<file path="src/rtl/h14tx_island_sched.sv">
// HDMI 1.4 TX per-line period sequencer and data-island scheduler.
// Derives the video periods from x/y and runs a small island FSM that
// round-robin grants queued packet sources into one data island per line.

package h14tx_pkg;
  typedef enum logic [2:0] {
    Control            = 3'd0,
    VideoPreamble      = 3'd1,
    VideoGuard         = 3'd2,
    VideoActive        = 3'd3,
    DataIslandPreamble = 3'd4,
    DataIslandGuard    = 3'd5,
    DataIslandActive   = 3'd6
  } period_t;
endpackage

module h14tx_island_sched
  import h14tx_pkg::*;
#(
  parameter int BitWidth     = 11,
  parameter int BitHeight    = 10,
  parameter int FrameWidth   = 1650,
  parameter int FrameHeight  = 750,
  parameter int ActiveWidth  = 1280,
  parameter int ActiveHeight = 720,
  parameter int NumSources   = 2,
  parameter int MaxPackets   = 2,
  parameter int IslandOffset = 4
) (
  input  logic                                               clk,
  input  logic                                               rst,
  input  logic [BitWidth-1:0]                                x,
  input  logic [BitHeight-1:0]                               y,
  input  logic [NumSources-1:0]                              req,
  output logic [NumSources-1:0]                              ack,
  output logic [((NumSources > 1) ? $clog2(NumSources) : 1)-1:0] sel,
  output logic [4:0]                                         counter,
  output period_t                                            period
);

  localparam int SelW = (NumSources > 1) ? $clog2(NumSources) : 1;
  localparam int PktW = (MaxPackets > 1) ? $clog2(MaxPackets) : 1;
  localparam int NumW = $clog2(MaxPackets + 1);
  localparam int XW   = BitWidth + 1;
  localparam int YW   = BitHeight + 1;
  localparam int S    = ActiveWidth + IslandOffset;

  localparam logic [XW-1:0] XDecision = XW'(S - 1);
  localparam logic [XW-1:0] XActEnd   = XW'(ActiveWidth);
  localparam logic [XW-1:0] XVpreLo   = XW'(FrameWidth - 10);
  localparam logic [XW-1:0] XVpreHi   = XW'(FrameWidth - 3);
  localparam logic [XW-1:0] XVgdLo    = XW'(FrameWidth - 2);
  localparam logic [XW-1:0] XVgdHi    = XW'(FrameWidth - 1);
  localparam logic [YW-1:0] YActEnd   = YW'(ActiveHeight);
  localparam logic [YW-1:0] YLast     = YW'(FrameHeight - 1);

  // The longest island must finish before the next video preamble.
  if (S + 12 + 32 * MaxPackets + 12 > FrameWidth - 10) begin : g_bad_geometry
    $fatal(1, "h14tx_island_sched: island does not fit in horizontal blanking");
  end
  if (NumSources < 1 || NumSources > 8) begin : g_bad_sources
    $fatal(1, "h14tx_island_sched: NumSources must be 1..8");
  end
  if (MaxPackets < 1 || MaxPackets > 18) begin : g_bad_packets
    $fatal(1, "h14tx_island_sched: MaxPackets must be 1..18");
  end

  typedef enum logic [2:0] {
    IDLE   = 3'd0,
    PRE    = 3'd1,
    LGUARD = 3'd2,
    ACTIVE = 3'd3,
    TGUARD = 3'd4
  } island_state_t;

  island_state_t   state_r;
  logic [4:0]      cyc_r;
  logic [PktW-1:0] pkt_r;
  logic [NumW-1:0] num_r;
  logic [SelW-1:0] ptr_r;
  logic [SelW-1:0] grant_list_r [MaxPackets];

  logic [XW-1:0]   x_ext_s;
  logic [YW-1:0]   y_ext_s;
  logic [YW-1:0]   y_next_s;
  period_t         video_period_s;
  logic [SelW-1:0] gnt_list_s [MaxPackets];
  logic [NumW-1:0] gnt_num_s;
  logic [SelW-1:0] ptr_next_s;
  logic [NumSources-1:0] ack_vec_s;

  // Video period for the sampled position, widened to avoid wrap at line end.
  always_comb begin
    x_ext_s  = {1'b0, x};
    y_ext_s  = {1'b0, y};
    y_next_s = (y_ext_s == YLast) ? '0 : y_ext_s + YW'(1);
    if (x_ext_s < XActEnd && y_ext_s < YActEnd) begin
      video_period_s = VideoActive;
    end else if (y_next_s < YActEnd && x_ext_s >= XVpreLo && x_ext_s <= XVpreHi) begin
      video_period_s = VideoPreamble;
    end else if (y_next_s < YActEnd && x_ext_s >= XVgdLo && x_ext_s <= XVgdHi) begin
      video_period_s = VideoGuard;
    end else begin
      video_period_s = Control;
    end
  end

  // Round-robin grant list: walk sources from the pointer, take up to MaxPackets.
  always_comb begin : grant_calc
    int cnt;
    int idx;
    int last;
    cnt        = 0;
    last       = int'(ptr_r);
    gnt_list_s = '{default: '0};
    for (int j = 0; j < NumSources; j++) begin
      idx = int'(ptr_r) + j;
      idx = (idx >= NumSources) ? (idx - NumSources) : idx;
      if (req[SelW'(idx)] && cnt < MaxPackets) begin
        gnt_list_s[PktW'(cnt)] = SelW'(idx);
        cnt                    = cnt + 1;
        last                   = idx;
      end else begin
        cnt = cnt;
      end
    end
    gnt_num_s  = NumW'(cnt);
    ptr_next_s = (last == NumSources - 1) ? '0 : SelW'(last + 1);
  end

  // One-hot acknowledge for the source owning the current packet slot.
  always_comb begin
    ack_vec_s                      = '0;
    ack_vec_s[grant_list_r[pkt_r]] = 1'b1;
  end

  // Island FSM and registered period/slot outputs.
  always_ff @(posedge clk) begin
    if (rst) begin
      state_r      <= IDLE;
      cyc_r        <= 5'd0;
      pkt_r        <= '0;
      num_r        <= '0;
      ptr_r        <= '0;
      grant_list_r <= '{default: '0};
      period       <= Control;
      ack          <= '0;
      sel          <= '0;
      counter      <= 5'd0;
    end else begin
      period  <= video_period_s;
      ack     <= '0;
      counter <= 5'd0;
      case (state_r)
        IDLE: begin
          if (x_ext_s == XDecision && |req) begin
            grant_list_r <= gnt_list_s;
            num_r        <= gnt_num_s;
            ptr_r        <= ptr_next_s;
            cyc_r        <= 5'd0;
            state_r      <= PRE;
          end
        end
        PRE: begin
          period <= DataIslandPreamble;
          if (cyc_r == 5'd7) begin
            cyc_r   <= 5'd0;
            state_r <= LGUARD;
          end else begin
            cyc_r <= cyc_r + 5'd1;
          end
        end
        LGUARD: begin
          period <= DataIslandGuard;
          if (cyc_r == 5'd1) begin
            cyc_r   <= 5'd0;
            pkt_r   <= '0;
            state_r <= ACTIVE;
          end else begin
            cyc_r <= cyc_r + 5'd1;
          end
        end
        ACTIVE: begin
          period  <= DataIslandActive;
          counter <= cyc_r;
          sel     <= grant_list_r[pkt_r];
          cyc_r   <= cyc_r + 5'd1;
          if (cyc_r == 5'd31) begin
            ack <= ack_vec_s;
            if ((NumW'(pkt_r) + NumW'(1)) == num_r) begin
              cyc_r   <= 5'd0;
              state_r <= TGUARD;
            end else begin
              pkt_r <= pkt_r + PktW'(1);
            end
          end
        end
        TGUARD: begin
          period <= DataIslandGuard;
          if (cyc_r == 5'd1) begin
            cyc_r   <= 5'd0;
            state_r <= IDLE;
          end else begin
            cyc_r <= cyc_r + 5'd1;
          end
        end
        default: begin
          state_r <= IDLE;
        end
      endcase
    end
  end

endmodule

</file>
<file path="config.mk">
export PLATFORM = asap7
export DESIGN_NAME = h14tx_island_sched
export DESIGN_NICKNAME = d
export VERILOG_FILES = /design/src/rtl/h14tx_island_sched.sv
export SDC_FILE = /design/constraint.sdc
export NUM_CORES = 1
export LEC_CHECK = 0
export ABC_AREA = 1
export BUFFER_PORTS_ARGS = -buffer_cell BUFx4_ASAP7_75t_R
export CAP_MARGIN = 40
export CORE_MARGIN = 1
export CORE_UTILIZATION = 49
export CORNER = TC
export DETAILED_ROUTE_END_ITERATION = 8
export PLACE_DENSITY = 0.77
export RECOVER_POWER = 25
export SLEW_MARGIN = 20
export SYNTH_ARGS = -nofsm -noshare
export SYNTH_HDL_FRONTEND = slang
export SYNTH_SLANG_ARGS = --single-unit
</file>
<file path="constraint.sdc">
# times in ps, capacitances in fF
create_clock -name clk -period 260 [get_ports clk]
set_input_delay 39 -clock clk [delete_from_list [all_inputs] [get_ports clk]]
set_output_delay 39 -clock clk [all_outputs]
set_load 2 [all_outputs]
</file>
<file path="asap7_excerpts/config.mk">
# From asap7/config.mk (excerpt)
# A value set with ?= is a default, which the design's own settings replace.
export DONT_USE_CELLS          = *x1p*_ASAP7* *xp*_ASAP7*
export DONT_USE_CELLS          += SDF* ICG*
export IO_PLACER_H             ?= M4
export IO_PLACER_V             ?= M5
export MIN_ROUTING_LAYER       ?= M2
export MIN_CLK_ROUTING_LAYER   ?= M4
export MAX_ROUTING_LAYER       ?= M7
</file>
<file path="asap7_excerpts/tech.lef">
# From asap7/lef/asap7_tech_1x_201209.lef (excerpt)
LAYER M1
  TYPE ROUTING ;
  DIRECTION VERTICAL ;
  PITCH 0.036 ;
  WIDTH 0.018 ;
END M1
LAYER M2
  TYPE ROUTING ;
  DIRECTION HORIZONTAL ;
  WIDTH 0.018 ;
  PITCH 0.045 0.036 ;
END M2
LAYER M3
  TYPE ROUTING ;
  DIRECTION VERTICAL ;
  PITCH 0.036 ;
  WIDTH 0.018 ;
END M3
LAYER M4
  TYPE ROUTING ;
  DIRECTION HORIZONTAL ;
  PITCH 0.048 ;
  WIDTH 0.024 ;
END M4
LAYER M5
  TYPE ROUTING ;
  DIRECTION VERTICAL ;
  PITCH 0.048 ;
  WIDTH 0.024 ;
END M5
LAYER M6
  TYPE ROUTING ;
  DIRECTION HORIZONTAL ;
  PITCH 0.064 ;
  WIDTH 0.032 ;
END M6
LAYER M7
  TYPE ROUTING ;
  DIRECTION VERTICAL ;
  PITCH 0.064 ;
  WIDTH 0.032 ;
  TYPE ROUTING ;
  DIRECTION VERTICAL ;
END M7
# From asap7/lef/asap7sc7p5t_28_R_1x_220121a.lef (excerpt)
SITE asap7sc7p5t
  CLASS CORE ;
  SIZE 0.054 BY 0.270 ;
END asap7sc7p5t
</file>
<file path="asap7_excerpts/setRC.tcl">
# From asap7/setRC.tcl (excerpt)
# kohm/um and fF/um, for estimates until the routed wires are extracted.
set_layer_rc -layer M2 -resistance 4.62311E-02 -capacitance 1.84542E-01
set_layer_rc -layer M3 -resistance 3.63251E-02 -capacitance 1.53955E-01
set_layer_rc -layer M4 -resistance 2.03083E-02 -capacitance 1.89434E-01
set_layer_rc -layer M5 -resistance 1.93005E-02 -capacitance 1.71593E-01
set_layer_rc -layer M6 -resistance 1.18619E-02 -capacitance 1.76146E-01
set_layer_rc -layer M7 -resistance 1.25311E-02 -capacitance 1.47030E-01
set_wire_rc -signal -resistance 3.23151E-02 -capacitance 1.73323E-01
set_wire_rc -clock -resistance 5.13971E-02 -capacitance 1.44549E-01
</file>
<file path="asap7_excerpts/cells.lib">
/* An excerpt, not the whole library; the values are those that the flow read. It holds, for a
   selection of cell families, the type with the most instances after synthesis (run 1). It also
   covers part of the worst setup path after layout (run 1). Some of that path's arcs have their
   delay table, with only the index points near the path's slews and loads. Units and nominal
   conditions, the same in each file, are given once. Everything else is left out. */
/* asap7/lib/NLDM/asap7sc7p5t_AO_RVT_TT_nldm_211120.lib.gz */
library (asap7sc7p5t_AO_RVT_TT_nldm_211120) {
  delay_model : table_lookup;
  capacitive_load_unit (1,ff);
  leakage_power_unit : "1pW";
  time_unit : "1ps";
  voltage_unit : "1V";
  nom_temperature : 25;
  nom_voltage : 0.7;
  operating_conditions (PVT_0P7V_25C) {
    process : 1;
    temperature : 25;
    voltage : 0.7;
  }
  lu_table_template (delay_template_7x7_x1) {
    variable_1 : input_net_transition;
    variable_2 : total_output_net_capacitance;
  }
  cell (AO21x1_ASAP7_75t_R) {
    area : 0.08748;
    pin (Y) {
      direction : output;
      function : "(A1 * A2) + (B)";
      timing () {
        related_pin : "A2";
        timing_sense : positive_unate;
        timing_type : combinational;
        cell_fall (delay_template_7x7_x1) {
          index_1 ("10, 20, 40");
          index_2 ("0.72, 1.44, 2.88");
          values ( \
            "20.3209, 23.341, 28.467", \
            "23.3386, 26.3504, 31.5679", \
            "28.2761, 31.4172, 36.8163" \
          );
        }
      }
    }
    pin (A1) {
      direction : input;
      capacitance : 0.556025;
    }
    pin (A2) {
      direction : input;
      capacitance : 0.57002;
    }
    pin (B) {
      direction : input;
      capacitance : 0.570737;
    }
  }
  cell (AOI21x1_ASAP7_75t_R) {
    area : 0.11664;
    leakage_power () {
      value : 126.959;
    }
    pin (Y) {
      direction : output;
      function : "(!A1 * !B) + (!A2 * !B)";
      timing () {
        related_pin : "A2";
        timing_sense : negative_unate;
        timing_type : combinational;
        cell_rise (delay_template_7x7_x1) {
          index_1 ("10, 20, 40");
          index_2 ("0.36, 0.72");
          values ( \
            "10.205, 11.6247", \
            "12.4691, 14.1163", \
            "15.6743, 17.6764" \
          );
        }
      }
    }
    pin (A1) {
      direction : input;
      capacitance : 1.11252;
    }
    pin (A2) {
      direction : input;
      capacitance : 0.963289;
    }
    pin (B) {
      direction : input;
      capacitance : 1.13437;
    }
  }
}
/* asap7/lib/NLDM/asap7sc7p5t_INVBUF_RVT_TT_nldm_220122.lib.gz */
library (asap7sc7p5t_INVBUF_RVT_TT_nldm_211120) {
  cell (INVx1_ASAP7_75t_R) {
    area : 0.04374;
    leakage_power () {
      value : 51.1588;
    }
    pin (Y) {
      direction : output;
      function : "!A";
    }
    pin (A) {
      direction : input;
      capacitance : 0.619928;
    }
  }
}
/* asap7/lib/NLDM/asap7sc7p5t_SEQ_RVT_TT_nldm_220123.lib */
library (asap7sc7p5t_SEQ_RVT_TT_nldm_220123) {
  lu_table_template (delay_template_7x7) {
    variable_1 : input_net_transition;
    variable_2 : total_output_net_capacitance;
  }
  cell (DFFHQNx1_ASAP7_75t_R) {
    area : 0.2916;
    leakage_power () {
      value : 229.737;
    }
    pin (QN) {
      direction : output;
      function : "IQN";
      timing () {
        related_pin : "CLK";
        timing_sense : non_unate;
        timing_type : rising_edge;
        cell_rise (delay_template_7x7) {
          index_1 ("10, 20, 40, 80");
          index_2 ("1.44, 2.88, 5.76");
          values ( \
            "53.4897, 61.4278, 74.7336", \
            "56.7494, 64.6866, 77.9935", \
            "62.1524, 70.0953, 83.3979", \
            "69.5804, 77.5282, 90.8352" \
          );
        }
      }
    }
    pin (CLK) {
      direction : input;
      capacitance : 0.474736;
    }
    pin (D) {
      direction : input;
      capacitance : 0.558822;
    }
    ff (IQN,IQNN) {
      clocked_on : "CLK";
      next_state : "!D";
    }
  }
}
/* asap7/lib/NLDM/asap7sc7p5t_SIMPLE_RVT_TT_nldm_211120.lib.gz */
library (asap7sc7p5t_SIMPLE_RVT_TT_nldm_211120) {
  lu_table_template (delay_template_7x7_x1) {
    variable_1 : input_net_transition;
    variable_2 : total_output_net_capacitance;
  }
  cell (AND2x2_ASAP7_75t_R) {
    area : 0.08748;
    leakage_power () {
      value : 149.786;
    }
    pin (Y) {
      direction : output;
      function : "(A * B)";
      timing () {
        related_pin : "B";
        timing_sense : positive_unate;
        timing_type : combinational;
        cell_fall (delay_template_7x7_x1) {
          index_1 ("20, 40");
          index_2 ("1.44, 2.88, 5.76");
          values ( \
            "24.3725, 27.4639, 32.7735", \
            "30.8326, 34.0313, 39.3245" \
          );
        }
      }
    }
    pin (A) {
      direction : input;
      capacitance : 0.483326;
    }
    pin (B) {
      direction : input;
      capacitance : 0.526322;
    }
  }
  cell (AND3x4_ASAP7_75t_R) {
    area : 0.20412;
    pin (Y) {
      direction : output;
      function : "(A * B * C)";
      timing () {
        related_pin : "A";
        timing_sense : positive_unate;
        timing_type : combinational;
        cell_fall (delay_template_7x7_x1) {
          index_1 ("5, 10, 20, 40");
          index_2 ("2.88, 5.76");
          values ( \
            "23.5001, 26.9339", \
            "25.1354, 28.5694", \
            "28.7844, 32.2055", \
            "35.8432, 39.2491" \
          );
        }
      }
    }
    pin (A) {
      direction : input;
      capacitance : 0.994911;
    }
    pin (B) {
      direction : input;
      capacitance : 0.952843;
    }
    pin (C) {
      direction : input;
      capacitance : 0.984791;
    }
  }
  cell (NOR2x1_ASAP7_75t_R) {
    area : 0.08748;
    leakage_power () {
      value : 82.0628;
    }
    pin (Y) {
      direction : output;
      function : "(!A * !B)";
      timing () {
        related_pin : "B";
        timing_sense : negative_unate;
        timing_type : combinational;
        cell_fall (delay_template_7x7_x1) {
          index_1 ("20, 40");
          index_2 ("1.44, 2.88");
          values ( \
            "14.8341, 19.867", \
            "19.5744, 26.2043" \
          );
        }
      }
    }
    pin (A) {
      direction : input;
      capacitance : 1.00136;
    }
    pin (B) {
      direction : input;
      capacitance : 1.01718;
    }
  }
  cell (NOR2x2_ASAP7_75t_R) {
    area : 0.1458;
    pin (Y) {
      direction : output;
      function : "(!A * !B)";
      timing () {
        related_pin : "A";
        timing_sense : negative_unate;
        timing_type : combinational;
        cell_fall (delay_template_7x7_x1) {
          index_1 ("10, 20, 40");
          index_2 ("1.44, 2.88, 5.76");
          values ( \
            "10.4477, 12.9059, 17.7242", \
            "13.5865, 16.426, 21.2654", \
            "18.053, 21.9103, 27.9938" \
          );
        }
      }
    }
    pin (A) {
      direction : input;
      capacitance : 1.93079;
    }
    pin (B) {
      direction : input;
      capacitance : 2.05083;
    }
  }
}
</file>
* Yosys cells after proc, flatten, opt, wreduce, memory -nomap -nowiden
Cells that the tools add are included.
** Storage, ports and cells
- Input port bits :: 25
- Logic and storage cells :: 122
- Bits in registers :: 25
- Output and inout port bits :: 11
** Cells by class
- Bitwise logic cells :: 4
- $add $sub $neg :: 9
- Multiplexer cells :: 43
- $lt $le $gt $ge :: 17
- Reductions and logical operators :: 20
- Equal/unequal tests :: 18
** Operator list (number)
- 32-bit 2-to-1 mux :: 4
- 32-bit by 2-bit equality test with 1-bit output, second input constant :: 1
- 32-bit by 3-bit less-than comparator with 1-bit output, second input constant :: 1
- 5-bit 2-to-1 mux :: 5
- 11-bit >= comparator, second input constant :: 2
- 11-bit less-or-equal comparator, second input constant :: 2
- 3-bit 2-to-1 mux :: 7
- 5-bit case mux with 4 select lines :: 1
- 1-bit 2-to-1 mux :: 15
- 3-bit case mux with 5 select lines :: 1
- 2-bit != test, second input constant :: 7
- 10-bit by 1-bit adder with 11-bit output, second input constant :: 1
- 11-bit equality test, second input constant :: 1
- 11-bit by 10-bit less-than comparator with 1-bit output, second input constant :: 1
- 11-bit less-than comparator, second input constant :: 1
- 11-bit 2-to-1 mux :: 1
- 10-bit equality test, second input constant :: 1
- 10-bit less-than comparator, second input constant :: 1
- 1-bit logical AND :: 9
- 3-bit case mux with 3 select lines :: 1
- 2-bit 2-to-1 mux :: 4
- 1-bit by 1-bit adder with 2-bit output, second input constant :: 3
- 3-bit by 2-bit equality test with 1-bit output, second input constant :: 2
- 1-bit by 3-bit less-than comparator with 1-bit output, second input constant :: 2
- other kinds (28) :: 37

* Depth between registers and ports, before layout
Gate-level depths: netlist (run 1).
- Depth after elaboration :: 13
- Depth in mapped cells :: 9

* Least setup slack after synthesis (run 1)
No wires, ideal clock.
- Path type :: register -> register
- Start :: register state_r[2]
- End :: register state_r[2]
- Cell stages (with the launch flop) :: 9
- Clock period less this slack :: 253.2 ps
- Path slack :: 6.8 ps
- Setup time :: 21.6 ps
- Arrival time :: 231.6 ps
- Cell sequence :: DFFHQNx1 INVx4 NOR2x2 NAND2x2 AO21x2 OAI21x1 NOR2x2 AO21x1 AOI21x1
** On the way
- Cells in the longest elaborated chain, start to end :: 3
** Ends and longest elaborated chain
- start: declaration :: line 76 : island_state_t state_r;
- start signal: assignment :: line 140 : state_r <= IDLE;
- start signal: assignment :: line 161 : state_r <= PRE;
- start signal: assignment :: line 168 : state_r <= LGUARD;
- 3-bit by 2-bit equality test with 1-bit output (tied with other cells) :: line 154 : case (state_r)
- 2-bit != test (no line)
- 6-bit AND reduction (no line)
Several ways; a longest one is shown, not always the timed one.
A chain may end at the register's enable or synchronous reset.

* Final worst setup path (run 1)
- Start :: register cyc_r[1]
- End :: register state_r[1]
** On the way
- Cells in the longest elaborated chain, start to end :: 3
** Ends and longest elaborated chain
- start: declaration :: line 77 : logic [4:0] cyc_r;
- start signal: assignment :: line 170 : cyc_r <= cyc_r + 5'd1;
- start signal: assignment :: line 180 : cyc_r <= cyc_r + 5'd1;
- start signal: assignment :: line 187 : cyc_r <= cyc_r + 5'd1;
- 5-bit by 1-bit equality test with 1-bit output (tied with other cells) :: line 175, 200
- 2-bit != test (no line)
- 6-bit AND reduction (no line) *
- end signal: assignment :: line 178 : state_r <= ACTIVE;
- end signal: assignment :: line 202 : state_r <= IDLE;
- end signal: assignment :: line 208 : state_r <= IDLE;
Mark *: on every way between the ends. The rest lies on a longest branch, timed or not.

* Cells and area after synthesis (run 1), for the excerpt's cell types
** Instances and area
- INVx1 :: number 34, area of all instances 1.487 um2
- DFFHQNx1 :: number 23, area of all instances 6.707 um2
- NOR2x1 :: number 18, area of all instances 1.575 um2
- AND2x2 :: number 14, area of all instances 1.225 um2
- AOI21x1 :: number 13, area of all instances 1.516 um2
- AO21x1 :: number 11, area of all instances 0.962 um2
- NOR2x2 :: number 2, area of all instances 0.292 um2
- AND3x4 :: number 1, area of all instances 0.204 um2
- other types (17) :: number 67, area of all instances 7.305 um2
- all cells :: number 183, area of all instances 21.272 um2

* Cell delays on the worst setup path of the routed design (run 1)
Loads are pin plus wire capacitance. Wire resistance can move a delay away from a plain table lookup.
** Start of the path
- Path type :: register -> register
- Launch clock arrival :: 47.9 ps
** Arc by arc
- DFFHQNx1 :: arc CLK to QN, edges rise to rise, input wire delay 0.0 ps, slew at the input 38.6 ps, fanout 2, load 2.21 fF, arc delay 66.0 ps
- NOR2x1 :: arc B to Y, edges rise to fall, input wire delay 0.2 ps, slew at the input 31.8 ps, fanout 2, load 1.76 fF, arc delay 18.9 ps
- AND2x2 :: arc B to Y, edges fall to fall, input wire delay 0.1 ps, slew at the input 20.8 ps, fanout 4, load 3.41 fF, arc delay 28.6 ps
- AND3x4 :: arc A to Y, edges fall to fall, input wire delay 0.4 ps, slew at the input 16.9 ps, fanout 5, load 4.51 fF, arc delay 29.5 ps
- NOR2x1 :: arc B to Y, edges fall to rise, input wire delay 0.3 ps, slew at the input 15.2 ps, fanout 3, load 3.94 fF, arc delay 24.0 ps
- NOR2x2 :: arc A to Y, edges rise to fall, input wire delay 0.4 ps, slew at the input 40.0 ps, fanout 6, load 5.75 fF, arc delay 27.8 ps
- AO21x1 :: arc A2 to Y, edges fall to fall, input wire delay 0.2 ps, slew at the input 30.7 ps, fanout 1, load 1.16 fF, arc delay 27.8 ps
- AOI21x1 :: arc A2 to Y, edges fall to rise, input wire delay 0.1 ps, slew at the input 13.4 ps, fanout 1, load 0.61 fF, arc delay 12.0 ps
** End of the path
- Arrival time :: 284.2 ps
- Data required time :: 293.8 ps
- Path slack :: 9.6 ps

==> flow_summary.yaml, run 1 <==
finish:
  syn_to_final_growth_pct: 28.38
  final_common_cell: "BUFx4"
  fin_util_pct: 64.50
  final_area_um2: 27.31
  layout.nets: 257
  instances_no_fill: 279
  drive_above_1_share_pct: 36.36
  n_antenna_cell: 0
  final_cell_mix: "BUFx4, INVx1, DFFHQNx1"
  fillCellCount: 245
global_routing:
  grt_max_degree: 13
  grt_overflow: 0
  grt.total_usage_pct: 6.066
  grt_pass1_vias: 1541
  grt_pass1_wl_um: 602
critical_path:
  crit_required_ps: 294
  critPathCaptureType: "flop"
  arrival_ps: 284
  cpMostUsedCell: "NOR2x1"
  crit_chain: "NOR2x1 -> AND2x2 -> AND3x4 -> NOR2x1 -> NOR2x2 -> AO21x1 -> AOI21x1"
  worst-path-max-fanout: 6
  crit_buf_inv: 0
  cp_slowest_cell: "DFFHQNx1"
  reg2reg_slack_ps: 10
  critPathMaxStageDelay_ps: 66
  cp_top_family: "simple AND/OR/NAND/NOR gates"
  startpoint_type: "flop"
  crit_type: "reg -> reg"
power:
  sw_frac_of_total_pct: 34.35
  seqPwrFrac_pct: 43.9
  vdd_ir_drop_max_mv: 2.583
  pwr-share-clk_pct: 17.1
  p_int_w: 0.0001764
  power.density_nw_per_um2: 9840
  p_comb_share_pct: 39.0
  power_leakage_nw: 27.08
  p_switching_w: 0.00009231
routing:
  wire_per_inst_um: 1.197
  drc: 0
  wl_m4_um: 22
  wl_um: 334
  dr_wl_m3_um: 157
  vias: 1533
  drtIter0Drc: 39
  first_pass_iters: 3
  viasPerCell: 5.495
  m2Wirelength_um: 131
  drtAntennaViolNets: 0
floorplan:
  fp.coreArea_um2: 42.34
  die_area_um2: 73.75
  die_w_um: 8.588
  row_count: 24
  initial_core_util_pct: 50.24
  io_pins: 36
  die_y_um: 8.588
cts:
  clockBufferDepth: 2
  hold_buffers: 0
  clk_pin_slew_ps: 39
  cts_tree: "done"
  numCtsBuffers: 3
  clkSinkCount: 23
  cts_max_level: 1
  clock_latency_ps: 48
  cts_root_buffer: "BUFx2"
logic_synthesis:
  synth_nets: 208
  syn-instance-count: 183
  seq_area_frac_synth_pct: 31.53
  avgSynthCellArea_um2: 0.1162
  synth_cell_type_count: 25
  synth_area_um2: 21.27
  synth.ff_latch_count: 23
  yosys_warnings: 1
sta:
  fin_crit_sh_pct: 96.30
  fin_skew_ps: 5.044
  relSlewSlack_pct: 82.24
  maxSlewViolCount: 0
  tns_ps: 0
  worstMarginPinSlew_ps: 56.82
  setup_viol: 0
  finalHoldViolations: 0
  fmax_mhz: 3994
  period_needed_ps: 250.4
  worst_hold_slack_ps: 12.70
  rsz0062_at_grt: "false"
status:
  status: "completed"
min_path:
  min_path_type: "in -> reg"
placed_design:
  place_congestion: 0.4841
  placed_cells: 272
  port_buffers: 35
  dp_hpwl_um: 296.2
  dpl_cell_area_um2: 26.73
run:
  cap_violations: 0
[kinds of logic after synthesis]
logic type | count (synthesis) | share of synthesized area [%]
and+or+nand+nor | 75 | 35.44
AOI/OAI and AO/OA | 43 | 21.80
buffers and inverters | 39 | 8.979
DFF | 23 | 31.53
xor gates and xnor gates | 3 | 2.262
[final timing paths]
check / startpoint / end / cells after the start
max reg2reg: cyc_r[1] / state_r[1] / 7
max: cyc_r[1] / state_r[1] / 7
min reg2reg: pkt_r / ack[1] / 1
min: rst / state_r[0] / 2
[timing repair]
| action | 4_1_cts | 5_1_grt |
|---|---|---|
| endpoints found under the setup margin | 0 | 5 |
| setup buffers | 0 | 3 |
| gates resized for setup | 0 | 2 |
| endpoints found under the hold margin | 0 | 0 |
[flip-flops by register name, summed over array words and instances (netlist names)]
register and cells:
ptr_r 1, num_r 1, cyc_r 5, pkt_r 1, ack 2, state_r 3, sel 1, period 3
grant_list_r 1, counter 5
[through the flow]
stage | total power, W | setup WS (ps)
after global routing | 0.0002786 | 1.274
after global placement | 0.0002221 | 10.21
final | 0.0002687 | 9.625
after detailed placement | 0.0002224 | 6.508
after CTS | 0.0002646 | 1.318
after floorplan | 0.0002006 | 6.789
[metal layers]
layer / part of all wire (%) / GRT usage (%)
M3: 47 / 12.07
M6: 0 / 0
M4: 6.6 / 1.810
M2: 39 / 12.48
M5: 6.9 / 3.103
M7: 0 / 0
[worst register-to-register path: stages, from the launching register on]
cell,delay [ps]
DFFHQNx1,66
NOR2x1,19
AND2x2,29
AND3x4,30
NOR2x1,24
NOR2x2,28
AO21x1,28
AOI21x1,12
[power by group through the flow]
stage	sequential (W)	clock, W	combinational, W
3_5_place_dp	0.000123	0	0.0000992
5_1_grt	0.000118	0.0000499	0.000111
2_1_floorplan	0.000119	0	0.0000813
6_report	0.000118	0.0000459	0.000105
4_1_cts	0.000118	0.0000469	0.0000995
3_3_place_gp	0.000123	0	0.0000990
[cell type report]
type / instances / area (um^2) / area share [%]
inverters: 37 / 1.691 / 6.193
flip-flops and latches: 23 / 6.736 / 24.67
well taps: 48 / 1.400 / 5.125
clock buffers: 4 / 0.2916 / 1.068
repair buffers: 46 / 4.534 / 16.60
multi-input cells: 121 / 12.66 / 46.34
[Yosys cell counts (all sizes together)]
master  number  area (um^2)
INV         37        1.691
DFFHQN      23        6.707
NOR2        20        1.866
AND2        14        1.225
NAND2       14        1.283
AOI21       13        1.516
AO21        12        1.064
OAI21       11        1.283
AND3        10       0.9914
NAND3        6       0.9623
OA211        4       0.4666
OR4          4       0.4082
AND4         3       0.3062
OA21         3       0.3062
XOR2         3       0.4811
BUF          2       0.2187
NOR3         2       0.3208
OR3          2       0.1750
(Power assumes the default switching activity.)
==> run 2, diff against run 1 <==
--- a/config.mk
+++ b/config.mk
@@ -5,7 +5,6 @@
 export SDC_FILE = /design/constraint.sdc
 export NUM_CORES = 1
 export LEC_CHECK = 0
-export ABC_AREA = 1
 export BUFFER_PORTS_ARGS = -buffer_cell BUFx4_ASAP7_75t_R
 export CAP_MARGIN = 40
 export CORE_MARGIN = 1
==> flow_summary.yaml, run 2 <==
status:
  status: "completed"
finish:
  final_common_cell: "BUFx4"
  syn_to_final_growth_pct: 27.80
  final_cell_mix: "BUFx4, INVx1, DFFHQNx1"
  multi_input_area_um2: 11.94
  fillCellCount: 199
  regArea_um2: 6.721
  layout.nets: 234
  drive_above_1_share_pct: 40.38
  n_antenna_cell: 0
  reg_top3: "counter x5, cyc_r x5"
critical_path:
  r2r_start: "state_r[1]"
  r2r-end: "cyc_r[3]"
  reg2reg_slack_ps: 11
  worst-path-max-fanout: 6
  crit_end: "cyc_r[3]"
  r2r_cells: 5
  crit_chain: "BUFx3 -> AND3x1 -> OA21x2 -> AO221x1 -> AND4x1"
  arrival_ps: 287
  cp_slowest_cell: "DFFHQNx2"
  startpoint_type: "flop"
  crit_required_ps: 298
  critPathCaptureType: "flop"
  crit_buf_inv: 1
  critPathMaxStageDelay_ps: 78
  cp_top_family: "flip-flops"
  crit_type: "reg -> reg"
  startpoint: "state_r[1]"
  cp_num_cells: 5
power:
  p_comb_share_pct: 11.1
  sw_frac_of_total_pct: 21.18
  finalPower_w: 0.0002129
  p_int_w: 0.0001678
  p_switching_w: 0.00004509
  pwr-share-clk_pct: 39.9
  power.density_nw_per_um2: 8209
  seqPwrFrac_pct: 49.0
  vdd_ir_drop_max_mv: 3.355
  power_leakage_nw: 25.61
global_routing:
  grt_overflow: 0
  grt_max_degree: 15
  grt_pass1_vias: 1621
  grt_pass1_wl_um: 653
  grt.total_usage_pct: 7.159
routing:
  drtIter0Drc: 43
  viasPerCell: 6.362
  vias: 1616
  drtAntennaViolNets: 0
  wire_per_inst_um: 1.508
  drc: 0
  wl_um: 383
  first_pass_iters: 2
logic_synthesis:
  synthTopCellsByCount: "INVx1, DFFHQNx1, AND2x2"
  synth_top_area_share_pct: 33.05
  syn-instance-count: 169
  synth.ff_latch_count: 23
  synth_area_leader_cell: "DFFHQNx1"
  yosysMostFrequentCell: "INVx1"
  yosys_warnings: 1
  seq_area_frac_synth_pct: 33.05
  yosys-top-cells-area: "DFFHQNx1, AND2x2, INVx1, NAND2x1, AND4x1"
  synth_cell_type_count: 32
  synth_top_flop_cell: "DFFHQNx1"
  avgSynthCellArea_um2: 0.1201
  synth_nets: 194
  synth_area_um2: 20.30
  async_flop_share_pct: 0
sta:
  tns_ps: 0
  finalHoldViolations: 0
  fmax_mhz: 4013
  worstMarginPinSlew_ps: 90.03
  relSlewSlack_pct: 71.87
  period_needed_ps: 249.2
  fin_crit_sh_pct: 95.85
  fin_skew_ps: 4.758
  rsz0062_at_grt: "false"
  maxSlewViolCount: 0
  setup_viol: 0
placed_design:
  port_buffers: 35
  dp_hpwl_um: 327.1
  place_congestion: 0.4996
cts:
  postCtsSetupRepairBufs: 0
  cts_root_buffer: "BUFx2"
  numCtsBuffers: 3
  cts_max_level: 1
  clock_latency_ps: 50
  clockBufferDepth: 2
  hold_buffers: 0
  clkSinkCount: 23
  cts_tree: "done"
  clk_pin_slew_ps: 44
min_path:
  min_path_type: "in -> reg"
floorplan:
  row_count: 23
  io_pins: 36
  fp.coreArea_um2: 39.57
  initial_core_util_pct: 51.29
  die_area_um2: 71.15
  die_w_um: 8.435
  die_y_um: 8.435
run:
  cap_violations: 0
[run 2: logic make-up (layout without fill, tap and decap cells)]
logic type / count (synthesis) / in the layout / share of synthesized area, %
flops: 23 / 23 / 33.05
compound gates: 39 / 39 / 24.35
buf+inv: 34 / 73 / 8.118
simple gates: 72 / 72 / 33.69
xor+xnor: 1 / 1 / 0.7902
[run 2: power groups by stage]
| stage | clock network [W] | registers, W | logic, W |
|---|---|---|---|
| finish | 0.0000849 | 0.000104 | 0.0000236 |
| global route | 0.0000873 | 0.000104 | 0.0000246 |
| CTS | 0.0000847 | 0.000104 | 0.0000237 |
| detailed placement | 0 | 0.000109 | 0.0000237 |
| global placement | 0 | 0.000109 | 0.0000233 |
| floorplan | 0 | 0.000109 | 0.00000891 |
[run 2: through the flow]
stage	utilization [%]	setup WS (ps)	instance area, um^2	hold slack [ps]	instances
6_report	65.55	10.79	25.94	6.882	254
5_1_grt	65.55	5.204	25.94	7.022	254
4_1_cts	65.51	5.492	25.92	7.449	254
3_5_place_dp	63.85	1.110	25.27	66.09	250
3_3_place_gp	63.85	4.624	25.27	65.62	250
2_1_floorplan	-	23.30	20.30	51.56	169
[run 2: worst min path at each step]
stage | startpoint | end | slack, ps | cells after the start
3_5_place_dp | sel | sel | 66 | 2
2_1_floorplan | req[0] | ptr_r | 52 | 2
4_1_cts | rst | pkt_r | 7 | 2
3_3_place_gp | sel | sel | 66 | 2
6_report | rst | pkt_r | 7 | 2
5_1_grt | rst | grant_list_r[1] | 7 | 2
[run 2: final cells by class]
class                           count  area share (%)
Inverter                           29           4.890
Timing Repair Buffer               40           15.46
Sequential cell                    23           25.91
Multi-Input combinational cell    112           46.04
Tap cell                           46           5.171
Clock buffer                        4           2.530
[run 2: per-layer routing]
layer	wire length [um]	up-vias	track usage, %
M7	0	-	0
M6	0	0	0
M5	17	0	2.773
M4	43	18	2.821
M3	192	91	15.10
M2	130	837	14.17
M1	-	670	-
[run 2: repair_timing]
item	in CTS	in global routing
gates resized for setup	0	1
endpoints found under the setup margin	0	1
hold endpoints to repair	0	0
==> run 3, diff against run 2 <==
--- a/config.mk
+++ b/config.mk
@@ -7,11 +7,13 @@
 export LEC_CHECK = 0
 export BUFFER_PORTS_ARGS = -buffer_cell BUFx4_ASAP7_75t_R
 export CAP_MARGIN = 40
-export CORE_MARGIN = 1
-export CORE_UTILIZATION = 49
+export CELL_PAD_IN_SITES_DETAIL_PLACEMENT = 0
+export CELL_PAD_IN_SITES_GLOBAL_PLACEMENT = 2
+export CORE_MARGIN = 1.5
+export CORE_UTILIZATION = 30
 export CORNER = TC
 export DETAILED_ROUTE_END_ITERATION = 8
-export PLACE_DENSITY = 0.77
+export PLACE_DENSITY_LB_ADDON = 0.1
 export RECOVER_POWER = 25
 export SLEW_MARGIN = 20
 export SYNTH_ARGS = -nofsm -noshare
==> flow_summary.yaml, run 3 (synthesis results as in run 2) <==
status:
  status: "completed"
cts:
  clockBufferDepth: 2
  hold_buffers: 0
  clkSinkCount: 23
  cts_max_level: 1
  cts_tree: "done"
  clk_pin_slew_ps: 43
  cts_root_buffer: "BUFx2"
  numCtsBuffers: 3
  clock_latency_ps: 51
global_routing:
  grtUsagem2_pct: 9.201
  grt_pass1_vias: 1530
  grtUsagem3_pct: 8.235
  grt_pass1_wl_um: 704
  grt_max_degree: 14
  grt.total_usage_pct: 4.287
  grt_overflow: 0
  grtUsagem4_pct: 2.152
  grt.busiest_layer: "M2"
critical_path:
  worst-path-max-fanout: 7
  arrival_ps: 297
  startpoint_type: "flop"
  r2r_cells: 5
  crit_end: "cyc_r[1]"
  r2r-end: "cyc_r[1]"
  crit_type: "reg -> reg"
  reg2reg_slack_ps: 12
  crit_required_ps: 309
  critPathCaptureType: "flop"
  startpoint: "state_r[1]"
  r2r_start: "state_r[1]"
sta:
  fmax_mhz: 4040
  worstMarginPinSlew_ps: 76.08
  finalHoldViolations: 0
  setup_viol: 0
  maxSlewViolCount: 0
  relSlewSlack_pct: 76.22
  rsz0062_at_grt: "false"
  period_needed_ps: 247.5
  fin_crit_sh_pct: 95.20
  tns_ps: 0
  fin_skew_ps: 6.249
power:
  vdd_ir_drop_max_mv: 1.574
  finalPower_w: 0.0001889
  power_leakage_nw: 26.13
  power.density_nw_per_um2: 7148
finish:
  drive_above_1_share_pct: 41.23
  n_antenna_cell: 0
  syn_to_final_growth_pct: 30.25
  fin_util_pct: 39.76
  final_common_cell: "BUFx4"
  reg_top3: "counter x5, cyc_r x5"
  layout.nets: 237
  final_cell_mix: "BUFx4, INVx1, DFFHQNx1"
  final_area_um2: 26.43
routing:
  wire_per_inst_um: 1.601
  vias: 1583
  drc: 0
  wl_um: 434
  drtIter0Drc: 20
  drtAntennaViolNets: 0
  viasPerCell: 5.841
  first_pass_iters: 3
floorplan:
  initial_core_util_pct: 30.53
  die_w_um: 11.23
  die_y_um: 11.23
  fp.coreArea_um2: 66.48
  io_pins: 36
  row_count: 30
  die_area_um2: 126.0
placed_design:
  dp_hpwl_um: 367.7
  place_congestion: 0.5378
  port_buffers: 35
  dpl_cell_area_um2: 25.82
run:
  cap_violations: 0
min_path:
  min_path_type: "in -> reg"
  min-delay-start: "rst"
[run 3: power by group]
| part | internal (W) | leakage [nW] | switching (W) |
|---|---|---|---|
| logic | 0.0000133 | 20.5 | 0.00000992 |
| registers | 0.000104 | 5.10 | 0.000000194 |
| clock network | 0.0000281 | 0.512 | 0.0000332 |
| total | 0.000146 | 26.1 | 0.0000433 |
[run 3: timing repair]
action,CTS,global route
resized for setup,0,1
setup buffers,0,2
setup endpoints to repair,0,2
[run 3: critical path: stages (launching register included)]
cell      delay [ps]
DFFHQNx2          82
OR5x1             51
AO21x1            32
AO21x1            30
AO221x1           33
AND4x1            19
[run 3: per-layer routing]
metal	vias up	wire length (um)
M1	676	-
M6	0	0
M2	819	180
M7	-	0
M4	15	41
M5	0	14
M3	73	197
[run 3: per-stage QoR]
step           hold slack (ps)  setup slack (ps)  instances
2_1_floorplan            51.56             23.30        169
3_3_place_gp             65.39            0.6889        265
3_5_place_dp             65.65            -1.708        265
4_1_cts                  7.230             1.400        269
5_1_grt                  4.529             3.047        271
6_report                 6.535             12.47        271
[run 3: worst min-delay path by stage]
stage | endpoint | slack (ps) | cells after the start
2_1_floorplan | ptr_r | 52 | 2
3_3_place_gp | state_r[1] | 65 | 1
3_5_place_dp | state_r[1] | 66 | 1
4_1_cts | grant_list_r[1] | 7 | 2
5_1_grt | grant_list_r[1] | 5 | 2
6_report | grant_list_r[1] | 7 | 2
[run 3: cell type report]
class | count | area [um^2]
Fill cell | 330 | 40.05
Sequential cell | 23 | 6.721
Multi-Input combinational cell | 112 | 11.94
Tap cell | 60 | 1.750
Inverter | 29 | 1.268
Clock buffer | 4 | 0.4228
Timing Repair Buffer | 43 | 4.330
